===== src/rtl/matmul_pkg.sv =====
// Shared types and constants for the matmul accelerator and its APB arbiter.
package matmul_pkg;

  typedef enum logic [1:0] {
    ARB_IDLE,
    ARB_SETUP,
    ARB_ACCESS
  } arb_state_e;

  localparam int unsigned MATMUL_CTRL_ADDR = 0;
  localparam int unsigned MATMUL_START_BIT = 0;
  localparam int          ARB_NREQ         = 2;
  // Cycles a start lock survives when busy never rises.
  localparam int unsigned ARB_LOCK_HOLD    = 2;

endpackage


===== src/rtl/matmul_rr_picker.sv =====
// Combinational round-robin picker: first requester at or after ptr_i, wrapping at NREQ.
module matmul_rr_picker
  import matmul_pkg::*;
#(
  parameter  int NREQ = ARB_NREQ,
  localparam int IW   = (NREQ > 1) ? $clog2(NREQ) : 1
) (
  input  logic [NREQ-1:0] req_i,
  input  logic [IW-1:0]   ptr_i,
  output logic [IW-1:0]   grant_o,
  output logic            valid_o
);

  logic [IW:0] sum;

  // Walk offsets from far to near so the nearest requester wins last.
  always_comb begin
    grant_o = '0;
    valid_o = 1'b0;
    sum     = '0;
    for (int o = NREQ - 1; o >= 0; o--) begin
      sum = {1'b0, ptr_i} + (IW + 1)'(o);
      if (sum >= (IW + 1)'(NREQ)) sum = sum - (IW + 1)'(NREQ);
      if (req_i[sum[IW-1:0]]) begin
        grant_o = sum[IW-1:0];
        valid_o = 1'b1;
      end
    end
  end

endmodule


===== src/rtl/matmul_apb_arbiter.sv =====
// Round-robin sharing of the matmul APB slave port between NREQ masters, with a start-write
// lock that keeps the starting master exclusive until the accelerator finishes.
module matmul_apb_arbiter
  import matmul_pkg::*;
#(
  parameter  int          NREQ       = ARB_NREQ,
  parameter  int          BUS_WIDTH  = 32,
  parameter  int          ADDR_WIDTH = 16,
  parameter  int unsigned CTRL_ADDR  = MATMUL_CTRL_ADDR,
  parameter  int unsigned START_BIT  = MATMUL_START_BIT,
  localparam int          GW         = (NREQ > 1) ? $clog2(NREQ) : 1,
  localparam int          SW         = BUS_WIDTH / 8
) (
  input  logic                       clk_i,
  input  logic                       rst_n_i,
  input  logic [NREQ-1:0]            req_psel_i,
  input  logic [NREQ-1:0]            req_penable_i,
  input  logic [NREQ-1:0]            req_pwrite_i,
  input  logic [NREQ*SW-1:0]         req_pstrb_i,
  input  logic [NREQ*BUS_WIDTH-1:0]  req_pwdata_i,
  input  logic [NREQ*ADDR_WIDTH-1:0] req_paddr_i,
  output logic [NREQ-1:0]            req_pready_o,
  output logic [NREQ-1:0]            req_pslverr_o,
  output logic [BUS_WIDTH-1:0]       req_prdata_o,
  output logic                       psel_o,
  output logic                       penable_o,
  output logic                       pwrite_o,
  output logic [SW-1:0]              pstrb_o,
  output logic [BUS_WIDTH-1:0]       pwdata_o,
  output logic [ADDR_WIDTH-1:0]      paddr_o,
  input  logic                       pready_i,
  input  logic                       pslverr_i,
  input  logic [BUS_WIDTH-1:0]       prdata_i,
  input  logic                       busy_i,
  output logic [GW-1:0]              grant_o,
  output logic                       lock_o
);

  arb_state_e            state_q, state_d;
  logic [GW-1:0]         owner_q, owner_d, ptr_q, ptr_d;
  logic                  psel_q, psel_d, penable_q, penable_d, pwrite_q, pwrite_d;
  logic [ADDR_WIDTH-1:0] paddr_q, paddr_d;
  logic [BUS_WIDTH-1:0]  pwdata_q, pwdata_d;
  logic [SW-1:0]         pstrb_q, pstrb_d;
  logic                  lock_q, lock_d, busy_seen_q, busy_seen_d, abort_q, abort_d;
  logic [1:0]            lock_cnt_q, lock_cnt_d;

  logic [GW-1:0]   pick_idx;
  logic            pick_vld;
  logic [NREQ-1:0] owner_oh, elig;
  logic            owner_psel, lock_clr, start_hit;
  logic [GW:0]     nxt;
  logic            unused_penable;

  // The slave handshake is driven from our own registers; requester penable carries no extra info.
  assign unused_penable = ^req_penable_i;

  always_comb begin
    owner_oh = '0;
    for (int k = 0; k < NREQ; k++) owner_oh[k] = (owner_q == GW'(k));
  end

  assign owner_psel = |(req_psel_i & owner_oh);
  // Clear on busy falling in IDLE, or on timeout when busy was never observed.
  assign lock_clr   = lock_q & ~busy_i &
                      (busy_seen_q ? (state_q == ARB_IDLE) : (lock_cnt_q == 2'd0));
  assign elig       = (lock_q & ~lock_clr) ? (req_psel_i & owner_oh) : req_psel_i;
  assign start_hit  = pwrite_q & (paddr_q == ADDR_WIDTH'(CTRL_ADDR)) & pwdata_q[START_BIT] &
                      pstrb_q[START_BIT/8] & ~pslverr_i;

  matmul_rr_picker #(.NREQ(NREQ)) u_picker (
    .req_i   (elig),
    .ptr_i   (ptr_q),
    .grant_o (pick_idx),
    .valid_o (pick_vld)
  );

  always_comb begin
    state_d     = state_q;
    owner_d     = owner_q;
    ptr_d       = ptr_q;
    psel_d      = psel_q;
    penable_d   = penable_q;
    pwrite_d    = pwrite_q;
    paddr_d     = paddr_q;
    pwdata_d    = pwdata_q;
    pstrb_d     = pstrb_q;
    lock_d      = lock_q;
    busy_seen_d = busy_seen_q;
    lock_cnt_d  = lock_cnt_q;
    abort_d     = abort_q;
    nxt         = {1'b0, owner_q} + (GW + 1)'(1);
    if (nxt >= (GW + 1)'(NREQ)) nxt = '0;

    if (lock_clr) begin
      lock_d      = 1'b0;
      busy_seen_d = 1'b0;
    end else if (lock_q) begin
      if (busy_i) busy_seen_d = 1'b1;
      else if (!busy_seen_q && lock_cnt_q != 2'd0) lock_cnt_d = lock_cnt_q - 2'd1;
    end

    case (state_q)
      ARB_IDLE: begin
        if (pick_vld) begin
          state_d   = ARB_SETUP;
          owner_d   = pick_idx;
          psel_d    = 1'b1;
          penable_d = 1'b0;
          abort_d   = 1'b0;
          for (int k = 0; k < NREQ; k++) begin
            if (pick_idx == GW'(k)) begin
              pwrite_d = req_pwrite_i[k];
              paddr_d  = req_paddr_i[k*ADDR_WIDTH +: ADDR_WIDTH];
              pwdata_d = req_pwdata_i[k*BUS_WIDTH +: BUS_WIDTH];
              pstrb_d  = req_pstrb_i[k*SW +: SW];
            end
          end
        end
      end
      ARB_SETUP: begin
        penable_d = 1'b1;
        state_d   = ARB_ACCESS;
        if (!owner_psel) abort_d = 1'b1;
      end
      ARB_ACCESS: begin
        if (!owner_psel) abort_d = 1'b1;
        if (pready_i) begin
          state_d   = ARB_IDLE;
          psel_d    = 1'b0;
          penable_d = 1'b0;
          if (start_hit) begin
            lock_d      = 1'b1;
            busy_seen_d = 1'b0;
            lock_cnt_d  = 2'(ARB_LOCK_HOLD);
            ptr_d       = owner_q;
          end else if (lock_q && !lock_clr) begin
            ptr_d = owner_q;
          end else begin
            ptr_d = nxt[GW-1:0];
          end
        end
      end
      default: state_d = ARB_IDLE;
    endcase
  end

  always_ff @(posedge clk_i or negedge rst_n_i) begin
    if (!rst_n_i) begin
      state_q     <= ARB_IDLE;
      owner_q     <= '0;
      ptr_q       <= '0;
      psel_q      <= 1'b0;
      penable_q   <= 1'b0;
      pwrite_q    <= 1'b0;
      paddr_q     <= '0;
      pwdata_q    <= '0;
      pstrb_q     <= '0;
      lock_q      <= 1'b0;
      busy_seen_q <= 1'b0;
      lock_cnt_q  <= 2'd0;
      abort_q     <= 1'b0;
    end else begin
      state_q     <= state_d;
      owner_q     <= owner_d;
      ptr_q       <= ptr_d;
      psel_q      <= psel_d;
      penable_q   <= penable_d;
      pwrite_q    <= pwrite_d;
      paddr_q     <= paddr_d;
      pwdata_q    <= pwdata_d;
      pstrb_q     <= pstrb_d;
      lock_q      <= lock_d;
      busy_seen_q <= busy_seen_d;
      lock_cnt_q  <= lock_cnt_d;
      abort_q     <= abort_d;
    end
  end

  // A requester that dropped psel mid-transfer gets no response.
  always_comb begin
    req_pready_o  = '0;
    req_pslverr_o = '0;
    if (state_q == ARB_ACCESS && !abort_q && pready_i) begin
      req_pready_o  = owner_oh & req_psel_i;
      req_pslverr_o = owner_oh & req_psel_i & {NREQ{pslverr_i}};
    end
  end

  assign req_prdata_o = prdata_i;
  assign psel_o       = psel_q;
  assign penable_o    = penable_q;
  assign pwrite_o     = pwrite_q;
  assign paddr_o      = paddr_q;
  assign pwdata_o     = pwdata_q;
  assign pstrb_o      = pstrb_q;
  assign grant_o      = owner_q;
  assign lock_o       = lock_q;

endmodule


===== config.mk =====
export PLATFORM = ihp-sg13g2
export DESIGN_NAME = matmul_apb_arbiter
export DESIGN_NICKNAME = d
export VERILOG_FILES = /design/src/rtl/matmul_pkg.sv /design/src/rtl/matmul_rr_picker.sv /design/src/rtl/matmul_apb_arbiter.sv
export SDC_FILE = /design/constraint.sdc
export NUM_CORES = 1
export LEC_CHECK = 0
export BUFFER_PORTS_ARGS = -buffer_cell sg13g2_buf_4
export CAP_MARGIN = 10
export CORE_MARGIN = 20
export CORE_UTILIZATION = 35
export DETAILED_ROUTE_END_ITERATION = 8
export GPL_ROUTABILITY_DRIVEN = 0
export HOLD_SLACK_MARGIN = 0.05
export PLACE_DENSITY = 0.68
export SYNTH_ARGS = -nofsm -noshare
export SYNTH_HDL_FRONTEND = slang
export SYNTH_SLANG_ARGS = --single-unit

===== constraint.sdc =====
create_clock -name clk_i -period 1.7 [get_ports clk_i]
set_input_delay 0.51 -clock clk_i [delete_from_list [all_inputs] [get_ports clk_i]]
set_output_delay 0.51 -clock clk_i [all_outputs]
set_load 0.01 [all_outputs]

Word-level counts from Yosys, hierarchy flattened --
Index checks and enable logic that the tools add are counted.
Storage, ports and cells: bits in registers 64, latch bits 0, RAM bits 0, memory bits (read-only) 0, input port bits 147, output and inout port bits 93, logic and storage cells 111, memories kept 0
Cells by class: add/subtract/negate cells 5, multipliers 0, div/mod/pow operators 0, order comparisons 5, equality and inequality tests 5, shift operators 0, mux-type cells 48, bitwise operators 13, reductions and logical operators 22
Operator list (number):
- two-way mux 32 bit | 1
- two-way mux 1 bit | 29
- two-way mux 2 bit | 12
- zero test 16 bit | 1
- two-way mux 16 bit | 1
- AND reduction 3 bit | 3
- AND 1 bit | 7
- != test 2 bit (second input constant) | 3
- one-hot mux 2 bit (3 select lines) | 1
- AND reduction 2 bit | 3
- nonzero test 2 bit | 3
- adder 1 x 1 -> 2 bit (second input constant) | 2
- AND 2 bit | 2
- greater-or-equal comparator 2 bit (second input constant) | 2
- logical AND 1 bit | 4
- zero test 2 bit | 2
- less-than comparator 1 x 2 -> 1 bit (second input constant) | 2
- two-way mux 4 bit | 1
- inverter 1 bit | 4
- one-hot mux 1 bit (2 select lines) | 2
- OR reduction 2 bit | 2
- zero test 1 bit | 3
- one-hot mux 1 bit (3 select lines) | 1
- nonzero test 3 bit | 1
- other kinds (5) | 6

Logic depth before layout (Yosys ltp) --
Gate-level depths: netlist (run 1).
depth after elaboration 12, depth in mapped cells 8, depth with buffers taken out 5

By module --
Synthesis (run 1) repeated with hierarchy kept, for this count alone.
Second synthesis, totals: cells, all modules 397, area, all modules 6109.0 um^2
Modules (own cells, without submodules):
- matmul_apb_arbiter | times used 1, cells an instance 394, area an instance 6081.8 um^2, seq. area each 3135.3 um^2
- matmul_rr_picker | times used 1, cells an instance 3, area an instance 27.2 um^2, seq. area each 0.0 um^2

Least setup slack after synthesis (run 1) --
Ideal clock, no wire load.
kind input to output, start point input port pready_i, end point output port req_pslverr_o[0], arrival 1087 ps, data required time 1190 ps, path slack 103 ps, stages 4, path through nand3b_1 -> buf_1 -> nor4_1 -> and2_1
Between the ends: longest elaborated chain between the ends 2
Ends and longest elaborated chain:
- start: declaration | line matmul_apb_arbiter.sv:31 | input logic pready_i,
- logical AND 1 bit | line matmul_apb_arbiter.sv:184 | if (state_q == ARB_ACCESS && !abort_q && pready_i) begin
- two-way mux 2 bit | line matmul_apb_arbiter.sv:184
- end: declaration | line matmul_apb_arbiter.sv:23 | output logic [NREQ-1:0] req_pslverr_o,
Every way passes these cells.

Worst setup path in the final report (run 1) --
Same ends and word-level chain as after synthesis.

==> impl_metrics.yaml, run 1 <==
run_status:
  status: "finished, violations left"
  violations: "max-fanout violations"
timing:
  skew_ns: 0.005891
  max_slew_margin: 0.8999
  slew_violations: 0
  period_minus_slack_ns: 1.650
  tightest_slew_ns: 0.2510
  tns_ns: 0
  max_freq_mhz: 606.0
  period_share: 0.9707
  hold_viol: 0
  drv_fanout: 1
  setup_viol: 0
  rsz0062_at_grt: "yes"
  timing.final.ws_setup_ns: 0.04973
global_routing:
  antenna_found_initial: 0
  grt_first_pass_wirelength_um: 24880
  grt_overflow_total: 0
  grtUsagemetal3: 0.1215
  grt_max_degree: 17
  use_metal2: 0.1695
  grt_usage: 0.07172
  metal4_usage: 0.001299
  top_usage_layer: "Metal2"
  first_global_vias: 3619
logic_synthesis:
  syn_area_per_cell_sq_um: 16.80
  synthesis.nets: 543
  synth_cells: 396
  synth_top_area_frac: 0.4714
  synth.largest_area_cell: "dfrbpq_1"
  syn_area_sq_um: 6653
  ys_ff_latch: 64
  ys.warnings.count: 1
  synth_cell_types: 26
  ys_seq_area_frac: 0.4714
  synth.mux.area_fraction: 0.008729
  synth_compound_area_frac: 0.2136
  synthSimpleGateAreaFrac: 0.1086
  synthXorXnorAreaFrac: 0.004365
  synth_comb_area_leader: "compound AO/OA/AOI/OAI gates"
  synth.area.top_cells: "dfrbpq_1 (47%), a21oi_2 (9.6%), a22oi_1 (9.0%)"
run:
  max_cap_violations: 0
pwr:
  finalPower_uw: 7014
  p_leak_uw: 0.6371
  power_density_nw_per_um2: 751.8
  vdd_drop_max_v: 0.009155
critical_path:
  crit_chain: "buf_8 > nand3b_1 > nor4_2 > and2_1 > buf_8"
  crit_top_cell: "buf_8"
  crit_type: "input port to primary output"
  path_buf_inv: 2
  critPathSlowestCell: "nor4_2"
  start_kind: "input port"
  crit_arrival_ns: 1.14
  ff2ff_setup_slack_ns: 0.21
  worst_path_largest_cell_delay_ns: 0.20
  path_max_fanout: 3
  cp.required_ns: 1.19
  cp_top_family: "simple AND/OR/NAND/NOR gates"
  critPathCaptureType: "primary output"
drt:
  ant_nets: 0
  firstDrtPassIters: 4
  first_iter_violations: 143
  drc: 0
  wl_per_cell_um: 28.17
  via_per_inst: 5.422
  num_vias: 3226
  totalWireLength_um: 16760
finish:
  n_antenna_cell: 0
  mostFrequentLayoutCell: "buf_4"
  nNetsFinal: 744
  fillCellCount: 1026
  finalNonFillerCells: 595
  layout_common_cells: "buf_4 (178), dfrbpq_1 (62), inv_1 (60), nand2_1 (60), a22oi_1 (55)"
  drive_gt1_frac: 0.4504
  final_util: 0.5137
  area_delta_synth_final_pct: 40.22
placed_design:
  pre_cts_ws_ns: -0.05435
  dp_hpwl_um: 14190
  port_buffers: 173
  placed_cells: 573
clock_network:
  cts_buffers: 17
  worstSkewPairLatency_ns: 0.33
  cts.path.max_buffers: 2
  htree_levels: 4
  cts_tree: "built"
  clock-root-buffer: "buf_4"
  cts.clk_slew.worst_paths_ns: 0.03
  clkSinkCount: 64
worst_hold_path:
  hp-class: "flip-flop to flip-flop"
floorplan:
  ios: 240
  start_util: 0.3663
  taps: 0
  core_sq_um: 18160
  chipHeight_um: 177.9
  die_w_um: 177.9
  die-area_sq_um: 31640
  fp-row-count: 35
tightest hold or removal path: cells and delay by family (launching register included):
family           cells  cell delay [ns]
flip-flops           1             0.17
AO/OA/AOI/OAI        1             0.04
AND/OR/NAND/NOR      1             0.04
final timing paths:
path	from	end	depth (start not counted)
max in group asynchronous	rst_n_i	pwdata_o[7]	3
worst max register to register	state_q[0]	pwdata_o[21]	9
worst max-delay path	pready_i	req_pslverr_o[0]	5
min in group asynchronous	rst_n_i	pwdata_o[17]	1
worst min register to register	ptr_q	ptr_q	2
worst min-delay path	ptr_q	ptr_q	2
sequential cells by signal, indices dropped and copies added (netlist names), 2 cells and up:
signal and count:
lock_cnt_q 2, pwdata_o 32, state_q 2, paddr_o 16
pstrb_o 4
logic make-up (layout without fill, tap and decap cells):
group	Yosys count	in the layout
AOI/OAI and AO/OA	118	118
buffers and inverters	118	317
and+or+nand+nor	91	91
DFF	64	64
muxes	3	3
xor gates and xnor gates	2	2
report_power, final:
group	internal (uW)	switching, uW	total [uW]
registers	2990	294	3290
clock network	707	411	1120
logic	1420	1190	2610
total	5120	1890	7010
stage by stage:
step	hold slack (ns)	area [sq um]
after floorplan	0.2603	6653
after global placement	0.2781	8869
after detailed placement	0.2773	8869
after CTS	0.2867	9272
after global routing	0.3092	9330
final	0.2878	9330
per-layer routing:
layer | vias up | share of wire | routed length [um]
Metal5 | - | 0 | 0
Metal2 | 1439 | 0.52 | 8694
Metal1 | 1733 | - | -
Metal4 | 0 | 0.017 | 282
Metal3 | 54 | 0.46 | 7785
what timing repair did:
item / CTS / global route
gates resized for setup: 1 / 4
endpoints found under the setup margin: 1 / 4
hold buffers: 0 / 0
pin swaps: 0 / 3
setup buffers: 0 / 5
synthesized netlist by cell type:
master	count
xnor2_1	1
buf_8	19
a221oi_1	1
a21oi_1	11
buf_16	6
or2_2	1
mux2_1	1
xor2_1	1
nor4_1	5
nand2b_1	5
nor2_1	7
nand2_1	60
or2_1	2
mux2_2	2
a22oi_1	55
o21ai_1	5
nor3_1	3
a21o_1	2
a21oi_2	44
and2_1	4
buf_1	33
dfrbpq_1	64
inv_1	60
nand3b_1	1
nor2b_1	2
and3_1	1
cell type report:
cell class | count | area (sq um) | area share
Clock buffer | 17 | 391.9 | 0.04201
Timing Repair Buffer | 240 | 3230 | 0.3462
Inverter | 60 | 326.6 | 0.03501
Sequential cell | 64 | 3139 | 0.3364
Multi-Input combinational cell | 214 | 2243 | 0.2404
(Power assumes the default switching activity.)
==> run 2, diff against run 1 <==
SETUP_SLACK_MARGIN = 0.15   (was not set)
==> run 2 against run 1 <==
Against the previous run: the flow still finishes with violations (max-fanout violations); final cell count is 0.34% lower; worst setup slack better by 0.052 ns; cell area is 0.18% higher; sequential share of layout area is 0.059 points lower; total power is 0.46% higher.
==> impl_metrics.yaml, run 2 (synthesis results as in run 1) <==
timing:
  tightest_slew_ns: 0.2415
  hold-worst-slack_ns: 0.2986
  setup_viol: 0
  max_slew_margin: 0.9037
  slew_violations: 0
  timing.final.ws_setup_ns: 0.1018
  hold_viol: 0
  drv_fanout: 1
  period_minus_slack_ns: 1.598
  rsz0062_at_grt: "yes"
  skew_ns: 0.007112
  max_freq_mhz: 625.7
  period_share: 0.9401
pwr:
  power_density_nw_per_um2: 753.9
  internal_power_uw: 5116
  p_clk_frac: 0.160
  swShare: 0.2739
  switching_power_uw: 1930
  vdd_drop_max_v: 0.005887
  seqPwrFrac: 0.468
  p_comb_frac: 0.372
  p_leak_uw: 0.6392
clock_network:
  worstSkewPairLatency_ns: 0.33
  cts_tree: "built"
  clkSinkCount: 64
  htree_levels: 4
  holdBufCountCts: 0
  cts_buffers: 17
  cts.clk_slew.worst_paths_ns: 0.03
  clock-root-buffer: "buf_4"
  cts.path.max_buffers: 2
global_routing:
  grt_overflow_total: 0
  grt_first_pass_wirelength_um: 25450
  first_global_vias: 3572
  grt_usage: 0.07329
  antenna_found_initial: 0
  grt_max_degree: 17
finish:
  multi_input_area_sq_um: 2253
  fillCellCount: 1023
  final_util: 0.5146
  nNetsFinal: 742
  drive_gt1_frac: 0.4486
  area_delta_synth_final_pct: 40.47
  final-seq-area_sq_um: 3139
  fin_area_sq_um: 9346
  mostFrequentLayoutCell: "buf_4"
  largest_register_ffs: 32
  layout_common_cells: "buf_4 (179), dfrbpq_1 (62), inv_1 (60), nand2_1 (60), a22oi_1 (55)"
  n_antenna_cell: 0
critical_path:
  crit_type: "input port to primary output"
  critPathCaptureType: "primary output"
  path_max_fanout: 2
  cp.required_ns: 1.19
  crit_arrival_ns: 1.09
  start_kind: "input port"
drt:
  first_iter_violations: 144
  wl_per_cell_um: 29.26
  firstDrtPassIters: 4
  totalWireLength_um: 17350
  ant_nets: 0
  via_per_inst: 5.536
  drc: 0
  num_vias: 3283
worst_hold_path:
  hp-class: "flip-flop to flip-flop"
floorplan:
  chipHeight_um: 177.9
  start_util: 0.3663
  ios: 240
  fp-row-count: 35
  die-area_sq_um: 31640
  core_sq_um: 18160
  taps: 0
  die_w_um: 177.9
run_status:
  status: "finished, violations left"
  violations: "max-fanout violations"
placed_design:
  dp_hpwl_um: 14550
  port_buffers: 173
  pre_cts_ws_ns: -0.01324
  placed_area_sq_um: 8871
run:
  max_cap_violations: 0
run 2: metal layers:
metal   GRT usage  part of all wire  vias up  routed length, um
Metal4   0.001299             0.010        2                181
Metal1          -                 -     1737                  -
Metal3     0.1251              0.47       56               8105
Metal2     0.1719              0.52     1488               9049
Metal5          0           0.00081        -                 14
run 2: final timing paths:
path                               from  depth (start not counted)          endpoint  slack (ns)
min in group asynchronous       rst_n_i                          2      pwdata_o[24]        0.48
hold / removal             pwdata_o[25]                          2      pwdata_o[25]        0.30
setup / recovery               pready_i                          6  req_pslverr_o[1]        0.10
max in group asynchronous       rst_n_i                          3       paddr_o[12]        0.84
hold reg to reg            pwdata_o[25]                          2      pwdata_o[25]        0.30
setup reg to reg             state_q[1]                          9       paddr_o[14]        0.27
run 2: critical path: stages:
cell and delay [ns]:
buf_16 0.05, nand3b_1 0.12, buf_2 0.12, nor3_2 0.09
and2_1 0.13, buf_8 0.08
run 2: what timing repair did:
action                                 CTS  global route
resized for setup                        7             4
setup buffers                            3             0
setup endpoints to repair                4            49
pin swaps                                3             0
endpoints found under the hold margin    0             0
run 2: layout make-up:
type	instances	share of cell area
timing repair buffer	238	0.3461
multi-input combinational	214	0.2411
clock buffer	17	0.04193
sequential	64	0.3359
inverter	60	0.03494
run 2: metrics by stage:
| stage | std cells | setup TNS (ns) | power, uW |
|---|---|---|---|
| after floorplan | 396 | 0 | 4887 |
| after global placement | 573 | 0 | 5872 |
| after detailed placement | 573 | -0.03079 | 5939 |
| after CTS | 593 | 0 | 7114 |
| after global routing | 593 | 0 | 7453 |
| final | 593 | 0 | 7046 |
run 2: power by group through the flow:
stage                     clock network, uW  registers, uW  logic [uW]
after floorplan                           0           3350        1530
after global placement                    0           3310        2560
after detailed placement                  0           3330        2610
after CTS                              1160           3310        2650
after global routing                   1230           3360        2860
final                                  1130           3300        2620
==> run 3, diff against run 2 <==
PLACE_DENSITY = 0.69   (was 0.68)
SLEW_MARGIN = 10   (was not set)
SYNTH_HIERARCHICAL = 1   (was not set)
==> run 3 against run 2 <==
Against the previous run: the flow still finishes with violations (max-fanout violations); total power grew 1.2%; synthesized cell count rose by 0.25%; final cell count up 3.4%; clock power hardly changed; global-route usage grew 0.19 points; count of clock-buffer cells in the layout unchanged; routed wire length decreased by 6.2%; sequential share of layout area fell by 1.2 points; critical path depth stayed put; synthesized area fell by 8.2%; cell area increased by 3.7%; combinational power is 3% higher.
==> impl_metrics.yaml, run 3 <==
timing:
  period_minus_slack_ns: 1.620
  setup_viol: 0
  drv_fanout: 1
  tightest_slew_ns: 0.2243
  timing.final.ws_setup_ns: 0.08025
  skew_ns: 0.002914
  max_slew_margin: 0.9105
  rsz0062_at_grt: "yes"
  period_share: 0.9528
  slew_violations: 0
  hold-worst-slack_ns: 0.2845
  max_freq_mhz: 617.4
  hold_viol: 0
run_status:
  status: "finished, violations left"
  violations: "max-fanout violations"
clock_network:
  clkSinkCount: 64
  cts.clk_slew.worst_paths_ns: 0.03
  htree_levels: 4
  holdBufCountCts: 0
  cts_buffers: 17
  cts_tree: "built"
  cts.path.max_buffers: 2
  clock-root-buffer: "buf_4"
  worstSkewPairLatency_ns: 0.33
critical_path:
  start_kind: "input port"
  crit_arrival_ns: 1.11
  critPathCaptureType: "primary output"
  crit_type: "input port to primary output"
  cp.required_ns: 1.19
  path_max_fanout: 4
floorplan:
  start_util: 0.3614
  core_sq_um: 16900
  die_w_um: 172.1
  taps: 0
  ios: 240
  die-area_sq_um: 29620
  fp-row-count: 34
  chipHeight_um: 172.1
logic_synthesis:
  syn_area_sq_um: 6109
  ys_ff_latch: 64
  synth.area.top_cells: "dfrbpq_1 (51%), a21oi_1 (8.9%), o21ai_1 (8.3%)"
  syn_area_per_cell_sq_um: 15.39
  synth_top_area_frac: 0.5132
  ys.warnings.count: 4
  synth_common_cells: "dfrbpq_1 (64), a21oi_1 (60), o21ai_1 (56)"
  ys.flop_type: "dfrbpq_1"
  synth_cells: 397
  yosysMostFrequentCell: "dfrbpq_1"
  synth.largest_area_cell: "dfrbpq_1"
  synth_cell_types: 26
  ys_seq_area_frac: 0.5132
  synthesis.nets: 544
drt:
  wl_metal2_um: 8493
  ant_nets: 0
  totalWireLength_um: 16270
  wl_metal4_um: 299
  num_vias: 3279
  drc: 0
  firstDrtPassIters: 4
  wl_per_cell_um: 26.54
  via_per_inst: 5.349
  first_iter_violations: 114
  wl_metal3_um: 7478
pwr:
  p_comb_frac: 0.379
  swShare: 0.2602
  p_leak_uw: 0.5489
  switching_power_uw: 1856
  finalPower_uw: 7132
  internal_power_uw: 5275
  vdd_drop_max_v: 0.007106
  p_clk_frac: 0.157
  power_density_nw_per_um2: 735.8
  seqPwrFrac: 0.464
finish:
  largest_register_ffs: 32
  drive_gt1_frac: 0.3980
  layout_common_cells: "buf_4 (178), dfrbpq_1 (60), a21oi_1 (59)"
  mostFrequentLayoutCell: "buf_4"
  fillCellCount: 895
  area_delta_synth_final_pct: 58.66
  nNetsFinal: 762
  n_antenna_cell: 0
placed_design:
  dp_hpwl_um: 13550
  port_buffers: 173
  pre_cts_ws_ns: -0.2163
global_routing:
  grt_overflow_total: 0
  antenna_found_initial: 0
  grt_max_degree: 17
  grt_first_pass_wirelength_um: 24490
  first_global_vias: 3552
  grt_usage: 0.07518
run:
  max_cap_violations: 0
worst_hold_path:
  hp-class: "flip-flop to flip-flop"
[run 3: changes by cell type in the layout (fill, tap and decap cells not counted), moves of 43 or more]
| cell | before | now |
|---|---|---|
| a21oi_2 | 44 | 1 |
| inv_1 | 60 | 7 |
| a22oi_1 | 55 | 3 |
| a21oi_1 | 11 | 59 |
| nor2b_1 | 2 | 55 |
| o21ai_1 | 5 | 56 |
[run 3: power groups by stage]
stage | logic, uW | clock network (uW) | registers (uW)
5_1_grt | 2960 | 1210 | 3370
2_1_floorplan | 987 | 0 | 3360
6_report | 2700 | 1120 | 3310
3_3_place_gp | 2550 | 0 | 3310
3_5_place_dp | 2600 | 0 | 3330
4_1_cts | 2650 | 1140 | 3320
[run 3: stage by stage]
step | cell area, sq um | TNS (ns) | instances | utilization
after floorplan | 6140 | 0 | 397 | -
after global placement | 9014 | -2.169 | 576 | 0.5333
after detailed placement | 9028 | -4.829 | 578 | 0.5341
after CTS | 9542 | 0 | 604 | 0.5645
after global routing | 9693 | 0 | 613 | 0.5734
final | 9693 | 0 | 613 | 0.5734
[run 3: cell families after synthesis]
logic type	Yosys count	synth area share
buffers and inverters	65	0.08791
multiplexers	2	0.005940
AND/OR/NAND/NOR	143	0.2064
AO/OA/AOI/OAI	123	0.1865
flip-flops	64	0.5132
[run 3: timing repair]
item | CTS | global route
setup buffers | 9 | 9
pin swaps | 5 | 10
gates resized for setup | 8 | 13
endpoints found under the setup margin | 16 | 16
[run 3: worst max-delay path, stage by stage]
cell      delay (ns)
buf_16          0.05
nand3b_1        0.08
buf_4           0.10
nor4_2          0.14
and2_1          0.15
buf_8           0.08
[run 3: cell type report]
| class | instances | area, sq um | area share |
|---|---|---|---|
| repair buffers | 256 | 3665 | 0.3781 |
| multi-input cells | 268 | 2448 | 0.2525 |
| flip-flops and latches | 64 | 3143 | 0.3242 |
| inverters | 8 | 45.36 | 0.004680 |
| clock buffers | 17 | 391.9 | 0.04043 |
[run 3: final timing paths]
path / end / slack [ns] / startpoint / depth (start not counted)
min reg2reg: pwdata_o[16] / 0.28 / pwdata_o[16] / 2
min: pwdata_o[16] / 0.28 / pwdata_o[16] / 2
max: req_pslverr_o[0] / 0.08 / pready_i / 6
max in group asynchronous: paddr_o[7] / 0.90 / rst_n_i / 3
max reg2reg: pwdata_o[30] / 0.17 / state_q[0] / 13
min in group asynchronous: psel_o / 0.39 / rst_n_i / 1
[run 3: per-layer routing]
| layer | global-route usage | share of wire |
|---|---|---|
| Metal2 | 0.1809 | 0.52 |
| Metal3 | 0.1241 | 0.46 |
| Metal4 | 0.002182 | 0.018 |
| Metal5 | 0 | 0 |
